`src/rtl/mdarray_pkg.sv`:
```
// Shared types and constants for the 3-D byte array sequencer and its array.
package mdarray_pkg;

  localparam int unsigned W      = 2;
  localparam int unsigned RD_LAT = 2;

  typedef enum logic [1:0] {IDLE, LOAD, READ, FLUSH} state_e;

  typedef logic [W:0] idx_t;
  typedef logic [7:0] byte_t;

endpackage

```
`src/rtl/mdarray_sequencer_if.sv`:
```
// Bundles the load stream, array port and readback stream of the sequencer.
interface mdarray_sequencer_if
  import mdarray_pkg::*;
#(
  parameter int unsigned w = W
);

  logic       start;
  logic       load_en;
  logic       in_valid;
  byte_t      in_data;
  logic       in_ready;
  logic [w:0] col;
  logic [w:0] row;
  logic [w:0] slc;
  byte_t      data_i;
  logic       wr;
  byte_t      data_o;
  logic       out_valid;
  byte_t      out_data;
  logic [w:0] out_col;
  logic [w:0] out_row;
  logic [w:0] out_slc;
  logic       busy;
  logic       done;

  modport master (
    input  start, load_en, in_valid, in_data, data_o,
    output in_ready, col, row, slc, data_i, wr,
           out_valid, out_data, out_col, out_row, out_slc, busy, done
  );

  modport slave (
    output start, load_en, in_valid, in_data, data_o,
    input  in_ready, col, row, slc, data_i, wr,
           out_valid, out_data, out_col, out_row, out_slc, busy, done
  );

endinterface

```
`src/rtl/mdarray_index_counter.sv`:
```
// Raster-order slc/row/col counter: col fastest, then row, then slc.
module mdarray_index_counter #(
  parameter int unsigned w = 2
) (
  input  logic       clk,
  input  logic       rst_n,
  input  logic       clr,
  input  logic       en,
  output logic [w:0] c,
  output logic [w:0] r,
  output logic [w:0] s,
  output logic       last_c
);

  localparam int unsigned IW  = w + 1;
  localparam logic [w:0]  MAX = IW'(w);

  assign last_c = (s == MAX) && (r == MAX) && (c == MAX);

  // clear wins over enable so the final advance lands back on (0,0,0)
  always_ff @(posedge clk or negedge rst_n) begin
    if (!rst_n) begin
      c <= '0;
      r <= '0;
      s <= '0;
    end else if (clr) begin
      c <= '0;
      r <= '0;
      s <= '0;
    end else if (en) begin
      if (c == MAX) begin
        c <= '0;
        if (r == MAX) begin
          r <= '0;
          s <= (s == MAX) ? '0 : s + IW'(1);
        end else begin
          r <= r + IW'(1);
        end
      end else begin
        c <= c + IW'(1);
      end
    end
  end

endmodule

```
`src/rtl/mdarray_sequencer.sv`:
```
// Loads the 3-D array from a byte stream, then reads it back in raster order
// with index tags aligned to the array's read latency.
module mdarray_sequencer
  import mdarray_pkg::*;
#(
  parameter int unsigned w = W
) (
  input  logic                clock,
  input  logic                reset_n,
  mdarray_sequencer_if.master bus
);

  localparam int unsigned FW = (RD_LAT > 1) ? $clog2(RD_LAT) : 1;

  typedef struct packed {
    logic [w:0] s;
    logic [w:0] r;
    logic [w:0] c;
  } tag_t;

  state_e        state;
  logic [FW-1:0] flush_cnt;
  logic          busy_q;
  logic          in_ready_q;
  logic          done_q;
  logic          v1;
  logic          v2;
  tag_t          tag1;
  tag_t          tag2;

  logic [w:0]    c;
  logic [w:0]    r;
  logic [w:0]    s;
  logic          last_c;
  logic          adv_c;
  logic          clr_c;

  assign adv_c = ((state == LOAD) && bus.in_valid) || (state == READ);
  assign clr_c = ((state == IDLE) && bus.start) || (adv_c && last_c);

  mdarray_index_counter #(.w(w)) u_cnt (
    .clk    (clock),
    .rst_n  (reset_n),
    .clr    (clr_c),
    .en     (adv_c),
    .c      (c),
    .r      (r),
    .s      (s),
    .last_c (last_c)
  );

  // Array port: writes pass straight through while loading
  assign bus.col    = c;
  assign bus.row    = r;
  assign bus.slc    = s;
  assign bus.wr     = (state == LOAD) && bus.in_valid;
  assign bus.data_i = (state == LOAD) ? bus.in_data : '0;

  assign bus.in_ready  = in_ready_q;
  assign bus.busy      = busy_q;
  assign bus.done      = done_q;
  assign bus.out_valid = v2;
  assign bus.out_data  = bus.data_o;
  assign bus.out_col   = tag2.c;
  assign bus.out_row   = tag2.r;
  assign bus.out_slc   = tag2.s;

  // FSM with registered status outputs and the 2-deep read tag pipe
  always_ff @(posedge clock or negedge reset_n) begin
    if (!reset_n) begin
      state      <= IDLE;
      flush_cnt  <= '0;
      busy_q     <= 1'b0;
      in_ready_q <= 1'b0;
      done_q     <= 1'b0;
      v1         <= 1'b0;
      v2         <= 1'b0;
      tag1       <= '0;
      tag2       <= '0;
    end else begin
      done_q <= 1'b0;
      v1     <= (state == READ);
      tag1   <= '{s: s, r: r, c: c};
      v2     <= v1;
      tag2   <= tag1;
      case (state)
        IDLE: begin
          if (bus.start) begin
            state      <= bus.load_en ? LOAD : READ;
            busy_q     <= 1'b1;
            in_ready_q <= bus.load_en;
          end
        end
        LOAD: begin
          if (bus.in_valid && last_c) begin
            state      <= READ;
            in_ready_q <= 1'b0;
          end
        end
        READ: begin
          if (last_c) begin
            state     <= FLUSH;
            flush_cnt <= '0;
          end
        end
        FLUSH: begin
          if (flush_cnt == FW'(RD_LAT - 1)) begin
            state  <= IDLE;
            busy_q <= 1'b0;
            done_q <= 1'b1;
          end else begin
            flush_cnt <= flush_cnt + FW'(1);
          end
        end
        default: state <= IDLE;
      endcase
    end
  end

endmodule

```
`src/flat_wrapper.sv`:
```
// flat-port wrapper written by rule: the top's interface ports become plain ports
module mdarray_sequencer_flat import mdarray_pkg::*;
#(
  parameter int unsigned w = W
)
  (clock, reset_n, bus_start, bus_load_en, bus_in_valid, bus_in_data, bus_data_o, bus_in_ready, bus_col, bus_row, bus_slc, bus_data_i, bus_wr, bus_out_valid, bus_out_data, bus_out_col, bus_out_row, bus_out_slc, bus_busy, bus_done);
  mdarray_sequencer_if #(.w(w)) bus_i ();
  input  logic clock;
  input  logic reset_n;
  input wire logic [$bits(bus_i.start)-1:0] bus_start;
  input wire logic [$bits(bus_i.load_en)-1:0] bus_load_en;
  input wire logic [$bits(bus_i.in_valid)-1:0] bus_in_valid;
  input wire logic [$bits(bus_i.in_data)-1:0] bus_in_data;
  input wire logic [$bits(bus_i.data_o)-1:0] bus_data_o;
  output wire logic [$bits(bus_i.in_ready)-1:0] bus_in_ready;
  output wire logic [$bits(bus_i.col)-1:0] bus_col;
  output wire logic [$bits(bus_i.row)-1:0] bus_row;
  output wire logic [$bits(bus_i.slc)-1:0] bus_slc;
  output wire logic [$bits(bus_i.data_i)-1:0] bus_data_i;
  output wire logic [$bits(bus_i.wr)-1:0] bus_wr;
  output wire logic [$bits(bus_i.out_valid)-1:0] bus_out_valid;
  output wire logic [$bits(bus_i.out_data)-1:0] bus_out_data;
  output wire logic [$bits(bus_i.out_col)-1:0] bus_out_col;
  output wire logic [$bits(bus_i.out_row)-1:0] bus_out_row;
  output wire logic [$bits(bus_i.out_slc)-1:0] bus_out_slc;
  output wire logic [$bits(bus_i.busy)-1:0] bus_busy;
  output wire logic [$bits(bus_i.done)-1:0] bus_done;
  assign bus_i.start = bus_start;
  assign bus_i.load_en = bus_load_en;
  assign bus_i.in_valid = bus_in_valid;
  assign bus_i.in_data = bus_in_data;
  assign bus_i.data_o = bus_data_o;
  assign bus_in_ready = bus_i.in_ready;
  assign bus_col = bus_i.col;
  assign bus_row = bus_i.row;
  assign bus_slc = bus_i.slc;
  assign bus_data_i = bus_i.data_i;
  assign bus_wr = bus_i.wr;
  assign bus_out_valid = bus_i.out_valid;
  assign bus_out_data = bus_i.out_data;
  assign bus_out_col = bus_i.out_col;
  assign bus_out_row = bus_i.out_row;
  assign bus_out_slc = bus_i.out_slc;
  assign bus_busy = bus_i.busy;
  assign bus_done = bus_i.done;
  mdarray_sequencer #(.w(w)) u_core (.clock(clock), .reset_n(reset_n), .bus(bus_i));
endmodule
```
`config.mk`:
```
export PLATFORM = asap7
export DESIGN_NAME = mdarray_sequencer_flat
export DESIGN_NICKNAME = d
export VERILOG_FILES = /design/src/rtl/mdarray_pkg.sv /design/src/rtl/mdarray_sequencer_if.sv /design/src/rtl/mdarray_index_counter.sv /design/src/rtl/mdarray_sequencer.sv /design/src/flat_wrapper.sv
export SDC_FILE = /design/constraint.sdc
export NUM_CORES = 1
export LEC_CHECK = 0
export ABC_AREA = 1
export BUFFER_PORTS_ARGS = -buffer_cell BUFx2_ASAP7_75t_R
export CELL_PAD_IN_SITES_DETAIL_PLACEMENT = 1
export CELL_PAD_IN_SITES_GLOBAL_PLACEMENT = 1
export CORE_ASPECT_RATIO = 0.8
export CORE_MARGIN = 1
export CORE_UTILIZATION = 42
export CORNER = BC
export DETAILED_ROUTE_END_ITERATION = 7
export GPL_TIMING_DRIVEN = 0
export PLACE_DENSITY = 0.9
export SETUP_SLACK_MARGIN = 10.0
export SLEW_MARGIN = 20
export SYNTH_ARGS = -nofsm -noshare
export SYNTH_HDL_FRONTEND = slang
export SYNTH_SLANG_ARGS = --single-unit
```
`constraint.sdc`:
```
# times in ps, capacitances in fF
create_clock -name clock -period 260 [get_ports clock]
set_clock_uncertainty 15 [all_clocks]
set_input_delay 39 -clock clock [delete_from_list [all_inputs] [get_ports clock]]
set_output_delay 39 -clock clock [all_outputs]
set_load 1 [all_outputs]
```
`asap7_excerpts/config.mk`:
```
# Some lines of asap7/config.mk
# The design's config.mk overrides what is set with ?=.
export DONT_USE_CELLS          = *x1p*_ASAP7* *xp*_ASAP7*
export DONT_USE_CELLS          += SDF* ICG*
export PLACE_DENSITY ?= 0.60
export MIN_ROUTING_LAYER       ?= M2
export MIN_CLK_ROUTING_LAYER   ?= M4
export MAX_ROUTING_LAYER       ?= M7
```
`asap7_excerpts/tech.lef`:
```
# Some lines of asap7/lef/asap7_tech_1x_201209.lef
LAYER M2
  TYPE ROUTING ;
  DIRECTION HORIZONTAL ;
  WIDTH 0.018 ;
  PITCH 0.045 0.036 ;
END M2
LAYER M3
  TYPE ROUTING ;
  DIRECTION VERTICAL ;
  PITCH 0.036 ;
  WIDTH 0.018 ;
END M3
LAYER M4
  TYPE ROUTING ;
  DIRECTION HORIZONTAL ;
  PITCH 0.048 ;
  WIDTH 0.024 ;
END M4
LAYER M5
  TYPE ROUTING ;
  DIRECTION VERTICAL ;
  PITCH 0.048 ;
  WIDTH 0.024 ;
END M5
LAYER M6
  TYPE ROUTING ;
  DIRECTION HORIZONTAL ;
  PITCH 0.064 ;
  WIDTH 0.032 ;
END M6
LAYER M7
  TYPE ROUTING ;
  DIRECTION VERTICAL ;
  PITCH 0.064 ;
  WIDTH 0.032 ;
  TYPE ROUTING ;
  DIRECTION VERTICAL ;
END M7
# Some lines of asap7/lef/asap7sc7p5t_28_R_1x_220121a.lef
SITE asap7sc7p5t
  CLASS CORE ;
  SIZE 0.054 BY 0.270 ;
END asap7sc7p5t
```
`asap7_excerpts/setRC.tcl`:
```
# Some lines of asap7/setRC.tcl
# Resistance in kohm and capacitance in fF, per um of wire. Final timing uses extracted values instead.
set_layer_rc -layer M2 -resistance 4.62311E-02 -capacitance 1.84542E-01
set_layer_rc -layer M3 -resistance 3.63251E-02 -capacitance 1.53955E-01
set_layer_rc -layer M4 -resistance 2.03083E-02 -capacitance 1.89434E-01
set_layer_rc -layer M5 -resistance 1.93005E-02 -capacitance 1.71593E-01
set_layer_rc -layer M6 -resistance 1.18619E-02 -capacitance 1.76146E-01
set_layer_rc -layer M7 -resistance 1.25311E-02 -capacitance 1.47030E-01
set_wire_rc -signal -resistance 3.23151E-02 -capacitance 1.73323E-01
set_wire_rc -clock -resistance 5.13971E-02 -capacitance 1.44549E-01
```
`asap7_excerpts/cells.lib`:
```
/* Parts of the Liberty data used for synthesis and timing (excerpt, values as in the source).
   Cells: for some kinds of gate, the type with the most total area after synthesis of run 1. Some
   cells of the worst setup path after synthesis of run 1 are included. Delay tables are given for
   some arcs of that path, cut to the rows and columns near its slews and loads. Units and nominal
   conditions, the same in each file, are given once. Everything else is left out. */
/* asap7/lib/NLDM/asap7sc7p5t_INVBUF_RVT_FF_nldm_220122.lib.gz */
library (asap7sc7p5t_INVBUF_RVT_FF_nldm_211120) {
  delay_model : table_lookup;
  capacitive_load_unit (1,ff);
  leakage_power_unit : "1pW";
  time_unit : "1ps";
  voltage_unit : "1V";
  input_threshold_pct_fall : 50;
  input_threshold_pct_rise : 50;
  nom_temperature : 0;
  nom_voltage : 0.77;
  output_threshold_pct_fall : 50;
  output_threshold_pct_rise : 50;
  slew_lower_threshold_pct_fall : 10;
  slew_lower_threshold_pct_rise : 10;
  slew_upper_threshold_pct_fall : 90;
  slew_upper_threshold_pct_rise : 90;
  operating_conditions (PVT_0P77V_0C) {
    process : 1;
    temperature : 0;
    voltage : 0.77;
  }
  lu_table_template (delay_template_7x7_x1) {
    variable_1 : input_net_transition;
    variable_2 : total_output_net_capacitance;
  }
  cell (BUFx6f_ASAP7_75t_R) {
    area : 0.1458;
    pin (Y) {
      direction : output;
      function : "A";
      max_capacitance : 184.32;
      timing () {
        related_pin : "A";
        timing_sense : positive_unate;
        timing_type : combinational;
        cell_fall (delay_template_7x7_x1) {
          index_1 ("10, 20");
          index_2 ("5.76, 11.52, 23.04");
          values ( \
            "14.9841, 17.745, 22.5971", \
            "18.0847, 20.795, 25.6444" \
          );
        }
      }
    }
    pin (A) {
      direction : input;
      capacitance : 1.33316;
    }
  }
  cell (INVx1_ASAP7_75t_R) {
    area : 0.04374;
    leakage_power () {
      value : 32.6162;
    }
    pin (Y) {
      direction : output;
      function : "!A";
      max_capacitance : 46.08;
    }
    pin (A) {
      direction : input;
      capacitance : 0.683716;
    }
  }
  cell (INVx5_ASAP7_75t_R) {
    area : 0.10206;
    pin (Y) {
      direction : output;
      function : "!A";
      max_capacitance : 184.32;
      timing () {
        related_pin : "A";
        timing_sense : negative_unate;
        timing_type : combinational;
        cell_rise (delay_template_7x7_x1) {
          index_1 ("10, 20, 40");
          index_2 ("2.88, 5.76, 11.52");
          values ( \
            "5.95016, 7.91316, 11.0604", \
            "7.76345, 10.3755, 14.3689", \
            "10.2751, 13.7184, 19.1328" \
          );
        }
      }
    }
    pin (A) {
      direction : input;
      capacitance : 3.22842;
    }
  }
}
/* asap7/lib/NLDM/asap7sc7p5t_OA_RVT_FF_nldm_211120.lib.gz */
library (asap7sc7p5t_OA_RVT_FF_nldm_211120) {
  cell (OAI21x1_ASAP7_75t_R) {
    area : 0.11664;
    leakage_power () {
      value : 91.5746;
    }
    pin (Y) {
      direction : output;
      function : "(!A1 * !A2) + (!B)";
      max_capacitance : 46.08;
    }
    pin (A1) {
      direction : input;
      capacitance : 1.23921;
    }
    pin (A2) {
      direction : input;
      capacitance : 1.07892;
    }
    pin (B) {
      direction : input;
      capacitance : 1.37889;
    }
  }
}
/* asap7/lib/NLDM/asap7sc7p5t_SIMPLE_RVT_FF_nldm_211120.lib.gz */
library (asap7sc7p5t_SIMPLE_RVT_FF_nldm_250407) {
  lu_table_template (delay_template_7x7) {
    variable_1 : input_net_transition;
    variable_2 : total_output_net_capacitance;
  }
  cell (NAND2x2_ASAP7_75t_R) {
    area : 0.1458;
    pin (Y) {
      direction : output;
      function : "(!A) + (!B)";
      max_capacitance : 92.16;
      timing () {
        related_pin : "A";
        timing_sense : negative_unate;
        timing_type : combinational;
        cell_fall (delay_template_7x7) {
          index_1 ("10, 20");
          index_2 ("1.44, 2.88");
          values ( \
            "6.47203, 8.15721", \
            "7.55502, 9.50071" \
          );
        }
      }
    }
    pin (A) {
      direction : input;
      capacitance : 2.09909;
    }
    pin (B) {
      direction : input;
      capacitance : 2.22176;
    }
  }
  cell (NAND3x1_ASAP7_75t_R) {
    area : 0.16038;
    cell_leakage_power : 109.163;
    leakage_power () {
      value : 109.163;
    }
    pin (Y) {
      direction : output;
      function : "(!A) + (!B) + (!C)";
      max_capacitance : 46.08;
    }
    pin (A) {
      direction : input;
      capacitance : 1.42068;
    }
    pin (B) {
      direction : input;
      capacitance : 1.38196;
    }
    pin (C) {
      direction : input;
      capacitance : 1.33341;
    }
  }
  cell (NOR2x2_ASAP7_75t_R) {
    area : 0.1458;
    pin (Y) {
      direction : output;
      function : "(!A * !B)";
      max_capacitance : 92.16;
      timing () {
        related_pin : "A";
        timing_sense : negative_unate;
        timing_type : combinational;
        cell_rise (delay_template_7x7) {
          index_1 ("10, 20");
          index_2 ("2.88, 5.76");
          values ( \
            "10.0268, 13.8147", \
            "11.9701, 16.1739" \
          );
        }
      }
    }
    pin (A) {
      direction : input;
      capacitance : 2.10831;
    }
    pin (B) {
      direction : input;
      capacitance : 2.22658;
    }
  }
}
/* asap7/lib/NLDM/asap7sc7p5t_SEQ_RVT_FF_nldm_220123.lib */
library (asap7sc7p5t_SEQ_RVT_FF_nldm_220123) {
  cell (DFFASRHQNx1_ASAP7_75t_R) {
    area : 0.37908;
    leakage_power () {
      value : 190.671;
    }
    pin (QN) {
      direction : output;
      function : "IQN";
      max_capacitance : 46.08;
    }
    pin (CLK) {
      direction : input;
      capacitance : 0.503152;
    }
    pin (D) {
      direction : input;
      capacitance : 0.623429;
    }
    pin (RESETN) {
      direction : input;
      capacitance : 0.802909;
    }
    pin (SETN) {
      direction : input;
      capacitance : 1.16446;
    }
    ff (IQN,IQNN) {
      clear : "!SETN";
      clocked_on : "CLK";
      next_state : "!D";
      preset : "!RESETN";
    }
  }
}
```
Yosys cells after proc, flatten, opt, wreduce, memory -nomap -nowiden
Index checks and enable logic that the tools add are counted.
{"block": "word_totals", "ff_bits": 35, "word_cells": 81}
{"block": "op_classes", "addsub": 4, "eq_ne": 10, "mux": 30, "n_reduce_logical": 21}
{"operator": "3-bit two-way mux", "n": 12}
{"operator": "2-bit nonzero test", "n": 6}
{"operator": "2-bit two-way mux", "n": 5}
{"operator": "3-bit by 1-bit adder with 3-bit output, second input constant", "n": 3}
{"operator": "3-bit by 2-bit equality test with 1-bit output, second input constant", "n": 3}
{"operator": "3-bit AND reduction", "n": 3}
{"operator": "1-bit two-way mux", "n": 8}
{"operator": "8-bit two-way mux", "n": 1}
{"operator": "2-bit case mux with 4 select lines", "n": 1}
{"operator": "1-bit logical AND", "n": 6}
{"operator": "1-bit case mux with 2 select lines", "n": 3}
{"operator": "2-bit equality test, second input constant", "n": 2}
{"operator": "2-bit by 1-bit != test with 1-bit output, second input constant", "n": 2}
{"operator": "2-bit != test, second input constant", "n": 2}
{"operator": "2-bit AND reduction", "n": 2}
{"operator": "4-bit AND reduction", "n": 1}
{"operator": "2-bit by 1-bit equality test with 1-bit output, second input constant", "n": 1}
{"operator": "2-bit zero test", "n": 1}
{"operator": "1-bit logical OR", "n": 2}
{"operator": "1-bit adder, second input constant", "n": 1}

Depth between registers and ports, before layout
Gate-level depths: netlist of run 1.
{"block": "depth", "word_depth": 7, "ltp_mapped": 11, "depth_no_buf": 9}

Cells and area by module
A second synthesis of run 1 with hierarchy kept.
{"block": "hier_totals", "hier_cells": 185, "hier_area_um2": 26.929}
{"mod": "mdarray_sequencer", "instances": 1, "cells_per_inst": 111, "area_each_um2": 16.796, "seq_area_each_um2": 9.856}
{"mod": "mdarray_index_counter", "instances": 1, "cells_per_inst": 74, "area_each_um2": 10.133, "seq_area_each_um2": 3.412}

Worst setup path before layout of run 1
No wires, ideal clock.
{"block": "synth_path", "kind": "register to register", "start": "reg u_core.state[0]", "end": "reg u_core.u_cnt.r[1]", "setup_time_ps": 14.7, "arrival_time_ps": 170.4, "setup_slack_ps": 59.9, "path_stages_with_launch": 12, "n_path_buf": 3, "path_cell_list": "DFFASRHQNx1 -> BUFx6f -> INVx5 -> BUFx12f -> NOR2x2 -> NOR2x2 -> OA21x2 -> BUFx12f -> INVx8 -> NAND2x2 -> NAND2x2 -> NOR2x2"}
{"block": "synth_via", "elab_chain_len": 7, "elab_cells_between_ends": 12, "cone_classes": "eq/ne (2); mux (1); reduce/logical (9)"}
{"item": "start: declaration", "line_no": "mdarray_sequencer.sv:21", "text": "state_e state;"}
{"item": "start signal: assignment", "line_no": "mdarray_sequencer.sv:89", "text": "state <= bus.load_en ? LOAD : READ;"}
{"item": "2-bit by 1-bit equality test with 1-bit output", "line_no": "mdarray_sequencer.sv:38", "text": "assign adv_c = ((state == LOAD) && bus.in_valid) || (state == READ);"}
{"item": "1-bit logical AND", "line_no": "mdarray_sequencer.sv:38"}
{"item": "1-bit logical OR", "line_no": "mdarray_sequencer.sv:38"}
{"item": "1-bit logical AND", "line_no": "mdarray_sequencer.sv:39", "text": "assign clr_c = ((state == IDLE) && bus.start) || (adv_c && last_c);"}
{"item": "1-bit logical OR", "line_no": "mdarray_sequencer.sv:39"}
{"item": "2-bit nonzero test (no line)"}
{"item": "2-bit AND reduction (no line)"}
{"item": "end signal: assignment", "line_no": "mdarray_index_counter.sv:37", "text": "r <= r + IW'(1);"}
{"item": "end: declaration", "line_no": "mdarray_index_counter.sv:10", "text": "output logic [w:0] r,"}
Parallel ways exist; a longest one is shown, timed or not.
A chain may end at the register's enable or synchronous reset.

Final worst setup path of run 1
Same ends and word-level chain as after synthesis.

Cells and area after synthesis of run 1, for the excerpt's cell types
{"lib_cell": "DFFASRHQNx1", "n": 35, "area_um2": 13.268}
{"lib_cell": "INVx1", "n": 39, "area_um2": 1.706}
{"lib_cell": "OAI21x1", "n": 12, "area_um2": 1.400}
{"lib_cell": "NAND3x1", "n": 8, "area_um2": 1.283}
{"lib_cell": "NOR2x2", "n": 5, "area_um2": 0.729}
{"lib_cell": "NAND2x2", "n": 3, "area_um2": 0.437}
{"lib_cell": "BUFx6f", "n": 2, "area_um2": 0.292}
{"lib_cell": "INVx5", "n": 1, "area_um2": 0.102}
{"lib_cell": "types not in the excerpt (19)", "n": 83, "area_um2": 8.150}
{"lib_cell": "all cells", "n": 188, "area_um2": 27.367}

Slew, load and delay along the worst setup path after synthesis of run 1
No wires, ideal clock.
{"block": "synth_path_start", "kind": "register to register", "launch_clock_arrival_ps": 0.0}
{"lib_cell": "DFFASRHQNx1", "arc": "CLK -> QN", "edges": "rise -> fall", "input_transition_ps": 0.0, "load_fF": 1.33, "arc_delay_ps": 38.3, "out_arrival_ps": 38.3}
{"lib_cell": "BUFx6f", "arc": "A -> Y", "edges": "fall -> fall", "input_transition_ps": 18.3, "load_fF": 8.50, "arc_delay_ps": 18.9, "out_arrival_ps": 57.2}
{"lib_cell": "INVx5", "arc": "A -> Y", "edges": "fall -> rise", "input_transition_ps": 10.9, "load_fF": 3.68, "arc_delay_ps": 6.7, "out_arrival_ps": 63.8}
{"lib_cell": "BUFx12f", "arc": "A -> Y", "edges": "rise -> rise", "input_transition_ps": 7.7, "load_fF": 8.82, "arc_delay_ps": 13.6, "out_arrival_ps": 77.4}
{"lib_cell": "NOR2x2", "arc": "B -> Y", "edges": "rise -> fall", "input_transition_ps": 8.8, "load_fF": 4.60, "arc_delay_ps": 10.9, "out_arrival_ps": 88.4}
{"lib_cell": "NOR2x2", "arc": "A -> Y", "edges": "fall -> rise", "input_transition_ps": 16.3, "load_fF": 4.41, "arc_delay_ps": 13.4, "out_arrival_ps": 101.8}
{"lib_cell": "OA21x2", "arc": "A1 -> Y", "edges": "rise -> rise", "input_transition_ps": 18.1, "load_fF": 2.60, "arc_delay_ps": 21.6, "out_arrival_ps": 123.3}
{"lib_cell": "BUFx12f", "arc": "A -> Y", "edges": "rise -> rise", "input_transition_ps": 12.2, "load_fF": 16.62, "arc_delay_ps": 17.1, "out_arrival_ps": 140.5}
{"lib_cell": "INVx8", "arc": "A -> Y", "edges": "rise -> fall", "input_transition_ps": 13.4, "load_fF": 7.13, "arc_delay_ps": 7.1, "out_arrival_ps": 147.5}
{"lib_cell": "NAND2x2", "arc": "B -> Y", "edges": "fall -> rise", "input_transition_ps": 8.3, "load_fF": 2.10, "arc_delay_ps": 8.3, "out_arrival_ps": 155.9}
{"lib_cell": "NAND2x2", "arc": "A -> Y", "edges": "rise -> fall", "input_transition_ps": 15.0, "load_fF": 2.22, "arc_delay_ps": 8.0, "out_arrival_ps": 163.9}
{"lib_cell": "NOR2x2", "arc": "B -> Y", "edges": "fall -> rise", "input_transition_ps": 11.3, "load_fF": 0.62, "arc_delay_ps": 6.5, "out_arrival_ps": 170.4}
{"block": "synth_path_end", "arrival_time_ps": 170.4, "t_required_ps": 230.3, "setup_slack_ps": 59.9}

==> reports/qor.csv, run 1 <==
metric,value,unit
outcome,completed,
#FFs+latches synth,35,
kind of cell adding the most delay to the critical path,buffers and inverters,
IO Port Bufs,51,
sequential cell area fraction in the yosys report,48.5,%
GRT Total Usage,6.03,%
max_cap viols,0,
M3 wire len,216,µm
Final Hold Viols,0,
starting density of the core,43.5,%
Critical Path RT,270,ps
post-synthesis cell type count,27,
FMAX,4620,MHz
Placeable Area,62.9,µm²
Util after Layout,55.5,%
Die Y,9.22,µm
WL M4,56,µm
wire length per cell,1.45,µm
TritonCTS clock tree,done,
diodes inserted,0,
crit path DAT,227,ps
Tightest Pin Transition,117,ps
# rows,26,
pin count of the biggest net entering global routing,36,
pwr/cell area,32900,nW/µm²
area added between synthesis and finish,27.6,%
Post-DRT Antenna Nets,0,
"Avg Cell Area, Syn",0.146,µm²
Die Wd,11.0,µm
"most common cell after layout, fill and taps aside",BUFx2,
routed via count,1779,
Cells after Synth,188,
CTS Buffer Depth,2,
"CTS clk-pin slew, worst paths",27,ps
Most common cell on crit path,NOR2x2,
postcts setup bufs,0,
Netlist Area Pre-Place,27.4,µm²
leak pwr,16.6,nW
detailed placement HPWL,399,µm
share of cells above drive strength 1,34.9,%
sum of routed wire segments on M2,185,µm
Setup Viol. Count Final,0,
ys async rst share,100,%
number of H-tree levels,2,
drt pass-1 iters,2,
cts repair resizes,0,
TritonCTS Buffers,5,
DP Worst Slack,49.1,ps
Final nets,301,
Detailed Route Iter0 Violations,19,
# hold bufs at CTS,0,
hold_ws,2.30,ps
Setup CP Type,reg2reg,
CP bufs+invs,5,
RSZ-0062 raised after global routing,no,
Hold Crit Class,in2reg,
first-pass GRT wire length,792,µm
setup slack after layout,43.4,ps
io pins,60,
later-pin clock latency in the skew report,39,ps
die area,102,µm²
clock root buffer,BUFx2,
crit share post-route,83.3,%
Slew Limit Fails,0,
GR Overflow Total,0,
CP max stage delay,46,ps
Critical Path End Type,flop,
Synth Warn #,1,
top_reg_cell synth,DFFASRHQNx1,
CP max FO,10,
GPL Wtd Cong,0.520,
peak supply drop,0.00604,V
Setup crit start kind,flop,
setup TNS,0,ps
headroom to the max-slew limit,63.3,%
Reg2Reg Setup Slack,43,ps
clk sinks,35,
CP cell instances,"BUFx6f, INVx5, BUFx12f, NOR2x2, NOR2x2, OA21x2, BUFx12f, INVx8, NAND2x2, NAND2x2, NOR2x2",
final wirelength,482,µm
Remaining DRCs,0,
minimum clock period after layout,217,ps
vias per cell,5.34,
Crit-path slowest cell,DFFASRHQNx1,
vias in the first global route,1806,
"commonest non-fill, non-tap cells in the layout","67 x BUFx2, 39 x INVx1, 35 x DFFASRHQNx1, 35 x TIEHIx1",
[sequential cells by signal, indices dropped and copies added (netlist names), 2 cells and up]
signal	cells
u_core.state	2
u_core.u_cnt.r	3
u_core.bus.out_row	3
u_core.bus.out_slc	3
u_core.bus.out_col	3
u_core.tag1	9
u_core.u_cnt.s	3
u_core.u_cnt.c	3
[power by group]
part	total [mW]	switching, mW	internal (mW)
Clock	0.140	0.0691	0.0712
Sequential	0.384	0.0499	0.334
Combinational	0.626	0.358	0.268
Total	1.15	0.477	0.673
[cells in the mapped netlist, types with 2 or more instances]
| cell | number | area [µm²] |
|---|---|---|
| BUFx2 | 11 | 0.802 |
| AND2x2 | 3 | 0.262 |
| INVx1 | 39 | 1.71 |
| XOR2x2 | 3 | 0.481 |
| NAND2x1 | 13 | 1.14 |
| BUFx12f | 2 | 0.525 |
| BUFx6f | 2 | 0.292 |
| NAND3x1 | 8 | 1.28 |
| OAI21x1 | 12 | 1.40 |
| NOR2x2 | 5 | 0.729 |
| AND3x1 | 11 | 0.962 |
| DFFASRHQNx1 | 35 | 13.3 |
| OA21x2 | 3 | 0.306 |
| AO21x1 | 7 | 0.612 |
| NOR2x1 | 13 | 1.14 |
| AOI21x1 | 8 | 0.933 |
| NAND2x2 | 3 | 0.437 |
[metal layers]
layer | up-vias | track usage (%) | part of all wire [%]
M1 | 706 | - | -
M2 | 947 | 12.7 | 38
M3 | 101 | 10.9 | 45
M4 | 25 | 3.75 | 12
M5 | 0 | 2.53 | 4.6
M6 | 0 | 0 | 0
M7 | - | 0 | 0
[area by class of cell]
class,instances,area (µm²)
multi-input combinational,93,10.3
inverter,43,2.08
clock buffer,7,0.773
buffer,16,1.71
sequential,35,13.3
clock inverter,1,0.0729
fill,482,28.0
tie,35,1.53
tap,52,1.52
timing repair buffer,51,3.72
[kinds of logic (layout without fill, tap and decap cells)]
| kind of cell | Yosys count | count (layout) | synth area share, % |
|---|---|---|---|
| XOR/XNOR | 4 | 4 | 2.40 |
| AO/OA/AOI/OAI | 31 | 31 | 12.5 |
| AND/OR/NAND/NOR | 58 | 58 | 22.6 |
| other | 1 | 35 | 0.160 |
| flip-flops | 35 | 35 | 48.5 |
| buffers and inverters | 59 | 118 | 13.9 |
[metrics by stage]
stage                     total power, mW  area, µm²  cells
after CTS                            1.16       34.9    333
after global routing                 1.20       34.9    333
after global placement               1.01       34.1    325
after floorplan                     0.894       28.9    222
final                                1.15       34.9    333
after detailed placement             1.02       34.1    325
[final timing paths]
| check | from | endpoint | depth (start not counted) |
|---|---|---|---|
| min | bus_load_en | u_core.state[1] | 3 |
| max | u_core.state[0] | u_core.u_cnt.r[1] | 11 |
| max reg2reg | u_core.state[0] | u_core.u_cnt.r[1] | 11 |
| min in group asynchronous | reset_n | u_core.bus.out_valid | 1 |
| max in group asynchronous | reset_n | u_core.tag1[8] | 1 |
| min reg2reg | u_core.tag1[7] | u_core.bus.out_slc[1] | 1 |
[worst reg2reg max path, stage delays in order, from the launching register on]
cell,delay (ps)
DFFASRHQNx1,46
BUFx6f,19
INVx5,9
BUFx12f,14
NOR2x2,13
NOR2x2,14
OA21x2,22
BUFx12f,17
INVx8,10
NAND2x2,9
NAND2x2,8
NOR2x2,7
Power figures use the tool's default switching activity.
==> run 2: changes to the inputs <==
clock period = 200 ps   (was 260 ps; I/O delays follow)
==> run 2 against run 1 <==
Net effect:
- hold slack improved by 1.3 ps
- maximum frequency rose by 3.8%
- highest routed layer unchanged
- the flow now finishes with violations (setup timing)
- critical endpoint unchanged
- clock power rose by 32%
- die area did not move
- first-iteration DRC count rose to 2.7 times the previous value
- global-route usage rose by 1.1 points
- wire length rose by 30%
==> reports/qor.csv, run 2 (synthesis gave the netlist of run 1 again) <==
metric,value,unit,change
sum of routed wire segments on M2,236,µm,was 185 µm
number of H-tree levels,2,,unchanged
Util after Layout,61.5,%,was 55.5%
failing checks,setup timing,,
Post-DRT Antenna Nets,0,,unchanged
CTS Buffer Depth,2,,unchanged
M3 wire len,312,µm,was 216 µm
Detailed Route Iter0 Violations,52,,was 19
diodes inserted,0,,unchanged
clock root buffer,BUFx2,,unchanged
wire length per cell,1.70,µm,was 1.45 µm
die area,102,µm²,unchanged
detailed placement HPWL,397,µm,was 399 µm
CP bufs+invs,5,,unchanged
TritonCTS clock tree,done,,unchanged
first-pass GRT wire length,929,µm,was 792 µm
Die Wd,11.0,µm,unchanged
DP Worst Slack,-9.52,ps,was 49.1 ps
pin count of the biggest net entering global routing,36,,unchanged
Setup crit start kind,flop,,unchanged
headroom to the max-slew limit,65.4,%,was 63.3%
Most common cell on crit path,NOR2x2,,unchanged
WL M4,55,µm,was 56 µm
outcome,"complete, but fails checks",,was completed
area added between synthesis and finish,41.3,%,was 27.6%
Die Y,9.22,µm,unchanged
max FFs per register,9,,unchanged
Tightest Pin Transition,111,ps,was 117 ps
leak pwr,20.2,nW,was 16.6 nW
minimum clock period after layout,209,ps,was 217 ps
FMAX,4790,MHz,was 4620 MHz
kind of cell adding the most delay to the critical path,buffers and inverters,,unchanged
max_cap viols,0,,unchanged
IO Port Bufs,51,,unchanged
clk sinks,35,,unchanged
CP max FO,5,,was 10
setup slack after layout,-8.72,ps,was 43.4 ps
sw frac,40.3,%,was 41.4%
Non-Filler Instances,370,,was 333
# rows,26,,unchanged
GRT Total Usage,7.13,%,was 6.03%
"commonest non-fill, non-tap cells in the layout","59 x BUFx2, 42 x BUFx3, 36 x INVx1",,"was 67 x BUFx2, 39 x INVx1, 35 x DFFASRHQNx1, 35 x TIEHIx1"
CP max stage delay,46,ps,about the same
TritonCTS Buffers,5,,unchanged
CP cell instances,"BUFx6f, INVx5, BUFx12f, NOR2x2, NOR2x2, OA21x2, BUFx12f, INVx8, NAND2x2, NAND2x2, NOR2x2",,unchanged
pwr/cell area,44800,nW/µm²,"was 32,900 nW/µm²"
vias in the first global route,1955,,"was 1,806"
Crit-path slowest cell,DFFASRHQNx1,,unchanged
crit share post-route,104,%,was 83.3%
io pins,60,,unchanged
Clock power frac,10.7,%,was 12.2%
DP Cell Count,325,,unchanged
"CTS clk-pin slew, worst paths",25,ps,was 27 ps
share of cells above drive strength 1,44.7,%,was 34.9%
Pint,1.03,mW,was 0.673 mW
sequential power share,28.4,%,was 33.4%
peak supply drop,0.00826,V,was 0.00604 V
Setup CP Type,reg2reg,,unchanged
Placeable Area,62.9,µm²,unchanged
starting density of the core,43.5,%,unchanged
GPL Wtd Cong,0.517,,was 0.520
Critical Path RT,212,ps,was 270 ps
final wirelength,628,µm,was 482 µm
post-route design area,38.7,µm²,was 34.9 µm²
Largest Register,u_core.tag1,,unchanged
Slew Limit Fails,0,,unchanged
"most common cell after layout, fill and taps aside",BUFx2,,unchanged
switching pwr,0.699,mW,was 0.477 mW
Critical Path End Type,flop,,unchanged
Setup Viol. Count Final,7,,was 0
drt pass-1 iters,3,,was 2
RSZ-0062 raised after global routing,yes,,was no
crit path DAT,220,ps,was 227 ps
Tot Pwr,1.73,mW,was 1.15 mW
later-pin clock latency in the skew report,39,ps,about the same
Hold Crit Class,in2async,,was in2reg
Remaining DRCs,0,,unchanged
Final Hold Viols,0,,unchanged
GR Overflow Total,0,,unchanged
Final nets,338,,was 301
vias per cell,5.53,,was 5.34
Comb pwr share,60.9,%,was 54.4%
routed via count,2047,,"was 1,779"
placed cell area,34.1,µm²,unchanged
run 2: cell types whose count changed in the layout (fill, tap and decap cells not counted), sizes merged:
| cell | previous run | this run |
|---|---|---|
| BUF | 74 | 111 |
run 2: path summary, 6_finish.rpt:
kind                                  from                    end  slack (ps)  cells past startpoint
min in group clock             bus_load_en        u_core.state[1]           5                      4
hold reg to reg             u_core.tag1[7]  u_core.bus.out_slc[1]          15                      1
setup / recovery           u_core.state[0]      u_core.u_cnt.r[1]          -9                     11
hold / removal                     reset_n   u_core.bus.out_valid           4                      2
setup reg to reg           u_core.state[0]      u_core.u_cnt.r[1]          -9                     11
max in group asynchronous          reset_n      u_core.u_cnt.s[0]         143                      2
run 2: repair_timing:
action,in CTS,in global routing
hold buffers,3,0
gates cloned,2,0
pin swaps,7,2
setup buffers,18,15
endpoints found under the setup margin,20,21
hold endpoints to repair,37,0
resized for setup,9,12
run 2: area by class of cell:
type,count,area (µm²)
Tie cell,35,1.53
Tap cell,52,1.52
Clock inverter,1,0.0729
Clock buffer,7,0.773
Sequential cell,35,13.3
Timing Repair Buffer,88,7.16
Inverter,43,2.13
Fill cell,482,24.2
Multi-Input combinational cell,93,10.5
Buffer,16,1.78
run 2: power groups by stage:
| stage | clock network (mW) | registers, mW | logic, mW |
|---|---|---|---|
| after CTS | 0.187 | 0.491 | 0.952 |
| after global placement | 0 | 0.506 | 0.810 |
| after global routing | 0.195 | 0.498 | 1.10 |
| final | 0.185 | 0.492 | 1.06 |
| after floorplan | 0 | 0.502 | 0.660 |
| after detailed placement | 0 | 0.509 | 0.822 |
run 2: per-layer routing:
| layer | GRT usage (%) | up-vias | part of all wire [%] |
|---|---|---|---|
| M4 | 2.84 | 26 | 8.8 |
| M5 | 2.57 | 0 | 3.5 |
| M3 | 14.0 | 105 | 50 |
| M2 | 15.5 | 1137 | 38 |
| M6 | 0 | 0 | 0 |
| M7 | 0 | - | 0 |
| M1 | - | 779 | - |
run 2: through the flow:
step                      hold slack, ps  TNS, ps
after detailed placement            16.4    -37.2
after CTS                           4.22    -9.26
after floorplan                    -1.90        0
after global placement              15.9    -28.9
final                               3.63    -22.7
after global routing                3.60    -98.5
==> run 3: changes to the inputs <==
SKIP_CTS_REPAIR_TIMING = 1   (was not set)
==> run 3 against run 2 <==
Net effect:
- the flow still finishes with violations (setup timing)
- clock power hardly changed
- wire length increased by 1.6%
- first-iteration DRC count shrank 7.7%
- non-clock buffer count unchanged
- sequential power about the same
- combinational power is essentially flat
- setup slack got worse by 5.4 ps
- die area did not move
- register-to-register slack got worse by 5 ps
==> reports/qor.csv, run 3 (synthesis gave the netlist of run 1 again) <==
metric,value,unit,change
routed via count,2069,,"was 2,047"
peak supply drop,0.00931,V,was 0.00826 V
first-pass GRT wire length,819,µm,was 929 µm
area added between synthesis and finish,40.8,%,was 41.3%
Slew Limit Fails,0,,unchanged
Reg2Reg Setup Slack,-14,ps,was -9 ps
diodes inserted,0,,unchanged
worst flop-to-flop path endpoint,u_core.u_cnt.r[1],,unchanged
r2r startpoint,u_core.state[0],,unchanged
"commonest non-fill, non-tap cells in the layout","66 x BUFx2, 37 x BUFx3, 36 x INVx1",,"was 59 x BUFx2, 42 x BUFx3, 36 x INVx1"
starting density of the core,43.5,%,unchanged
final wirelength,638,µm,was 628 µm
Detailed Route Iter0 Violations,48,,was 52
GRT Total Usage,6.23,%,was 7.13%
post-route design area,38.5,µm²,was 38.7 µm²
setup slack after layout,-14.1,ps,was -8.72 ps
failing checks,setup timing,,unchanged
Tightest Pin Transition,112,ps,was 111 ps
vias per cell,5.59,,was 5.53
later-pin clock latency in the skew report,39,ps,about the same
GR Overflow Total,0,,unchanged
Most common cell on crit path,NOR2x2,,unchanged
TritonCTS Buffers,5,,unchanged
share of cells above drive strength 1,44.3,%,was 44.7%
Critical Path End Type,flop,,unchanged
CP cell instances,"BUFx6f, INVx5, NAND2x1, NOR2x2, NOR2x2, OA21x2, BUFx12f, INVx8, NAND2x2, NAND2x2, NOR2x2",,"was BUFx6f, INVx5, BUFx12f, NOR2x2, NOR2x2, OA21x2, BUFx12f, INVx8, NAND2x2, NAND2x2, NOR2x2"
crit path DAT,226,ps,was 220 ps
max_cap viols,0,,unchanged
headroom to the max-slew limit,65.1,%,was 65.4%
FILL cells,493,,was 482
Final Hold Viols,0,,unchanged
vias in the first global route,1788,,"was 1,955"
pwr/cell area,45000,nW/µm²,"was 44,800 nW/µm²"
Remaining DRCs,0,,unchanged
Die Wd,11.0,µm,unchanged
"most common cell after layout, fill and taps aside",BUFx2,,unchanged
max FFs per register,9,,unchanged
CP max FO,7,,was 5
wire length per cell,1.72,µm,was 1.70 µm
TritonCTS clock tree,done,,unchanged
Die Y,9.22,µm,unchanged
CP max stage delay,47,ps,was 46 ps
clk sinks,35,,unchanged
Largest Register,u_core.tag1,,unchanged
clock root buffer,BUFx2,,unchanged
crit share post-route,107,%,was 104%
Final nets,338,,unchanged
RSZ-0062 raised after global routing,yes,,unchanged
outcome,"complete, but fails checks",,unchanged
GPL Wtd Cong,0.517,,unchanged
die area,102,µm²,unchanged
Hold Crit Class,in2async,,unchanged
Setup CP Type,reg2reg,,unchanged
# rows,26,,unchanged
"CTS clk-pin slew, worst paths",26,ps,was 25 ps
WL M4,78,µm,was 55 µm
Setup crit start kind,flop,,unchanged
pin count of the biggest net entering global routing,36,,unchanged
Setup Viol. Count Final,15,,was 7
drt pass-1 iters,2,,was 3
leak pwr,20.0,nW,was 20.2 nW
minimum clock period after layout,214,ps,was 209 ps
io pins,60,,unchanged
Sequential Area,13.3,µm²,unchanged
placed cell area,34.1,µm²,unchanged
sum of routed wire segments on M2,224,µm,was 236 µm
FMAX,4670,MHz,was 4790 MHz
IO Port Bufs,51,,unchanged
Worst R2R Path Depth,11,,unchanged
Post-DRT Antenna Nets,0,,unchanged
detailed placement HPWL,397,µm,unchanged
CTS Buffer Depth,2,,unchanged
M3 wire len,317,µm,was 312 µm
Crit-path slowest cell,DFFASRHQNx1,,unchanged
DP Worst Slack,-9.52,ps,unchanged
Placeable Area,62.9,µm²,unchanged
multi-input logic area,10.5,µm²,about the same
number of H-tree levels,2,,unchanged
Critical Path RT,211,ps,was 212 ps
==> run 3: changes by cell type in the layout (fill, tap and decap cells not counted) <==
cell / change
BUFx6f: -1
BUFx3: -5
NAND3x2: +1
NOR2x2: -1
NOR2x1: +1
NAND2x1: +1
NAND3x1: -1
BUFx2: +7
BUFx4: -1
NAND2x2: -1
==> run 3: layer usage <==
metal	up-vias	track usage, %	part of all wire, %
M6	0	0	0
M4	22	3.67	12
M3	130	10.9	50
M7	-	0	0
M2	1139	13.6	35
M5	0	2.66	2.8
M1	778	-	-
==> run 3: worst max-delay path by stage <==
stage / slack (ps) / start / to / depth (start not counted)
2_1_floorplan: 0.6 / u_core.state[0] / u_core.u_cnt.r[1] / 11
3_3_place_gp: -8 / u_core.state[0] / u_core.u_cnt.r[1] / 11
3_5_place_dp: -10 / u_core.u_cnt.r[2] / u_core.u_cnt.r[0] / 7
4_1_cts: -14 / u_core.state[0] / u_core.u_cnt.r[1] / 10
5_1_grt: -17 / u_core.state[0] / u_core.u_cnt.r[1] / 11
6_report: -14 / u_core.state[0] / u_core.u_cnt.r[1] / 11
==> run 3: final cells by class <==
| cell class | instances | share of cell area, % |
|---|---|---|
| repair buffers | 88 | 18.2 |
| multi-input cells | 93 | 27.2 |
| tie cells | 35 | 3.97 |
| clock inverters | 1 | 0.189 |
| flip-flops and latches | 35 | 34.4 |
| plain buffers | 16 | 4.54 |
| clock buffers | 7 | 2.01 |
| inverters | 43 | 5.53 |
| well taps | 52 | 3.94 |
==> run 3: report_power, final <==
| part | total [mW] | switching, mW | internal (mW) | leakage (nW) |
|---|---|---|---|---|
| combinational | 1.05 | 0.550 | 0.502 | 15.4 |
| sequential | 0.494 | 0.0601 | 0.434 | 4.02 |
| clock | 0.186 | 0.0933 | 0.0927 | 0.647 |
==> run 3: critical path: cells and delay by family, from the launching register on <==
family	cells	cell delay, ps
DFF	1	47
and+or+nand+nor	6	62
buffers and inverters	4	48
AOI/OAI and AO/OA	1	22
==> run 3: per-stage QoR <==
stage	total power [mW]	instances	hold slack (ps)	TNS, ps	utilization, %
floorplan	1.16	222	-1.90	0	-
global placement	1.32	325	15.9	-28.9	54.2
detailed placement	1.33	325	16.4	-37.2	54.2
CTS	1.51	333	-7.36	-120	55.5
global route	1.79	370	4.53	-185	61.2
finish	1.73	370	3.76	-108	61.2
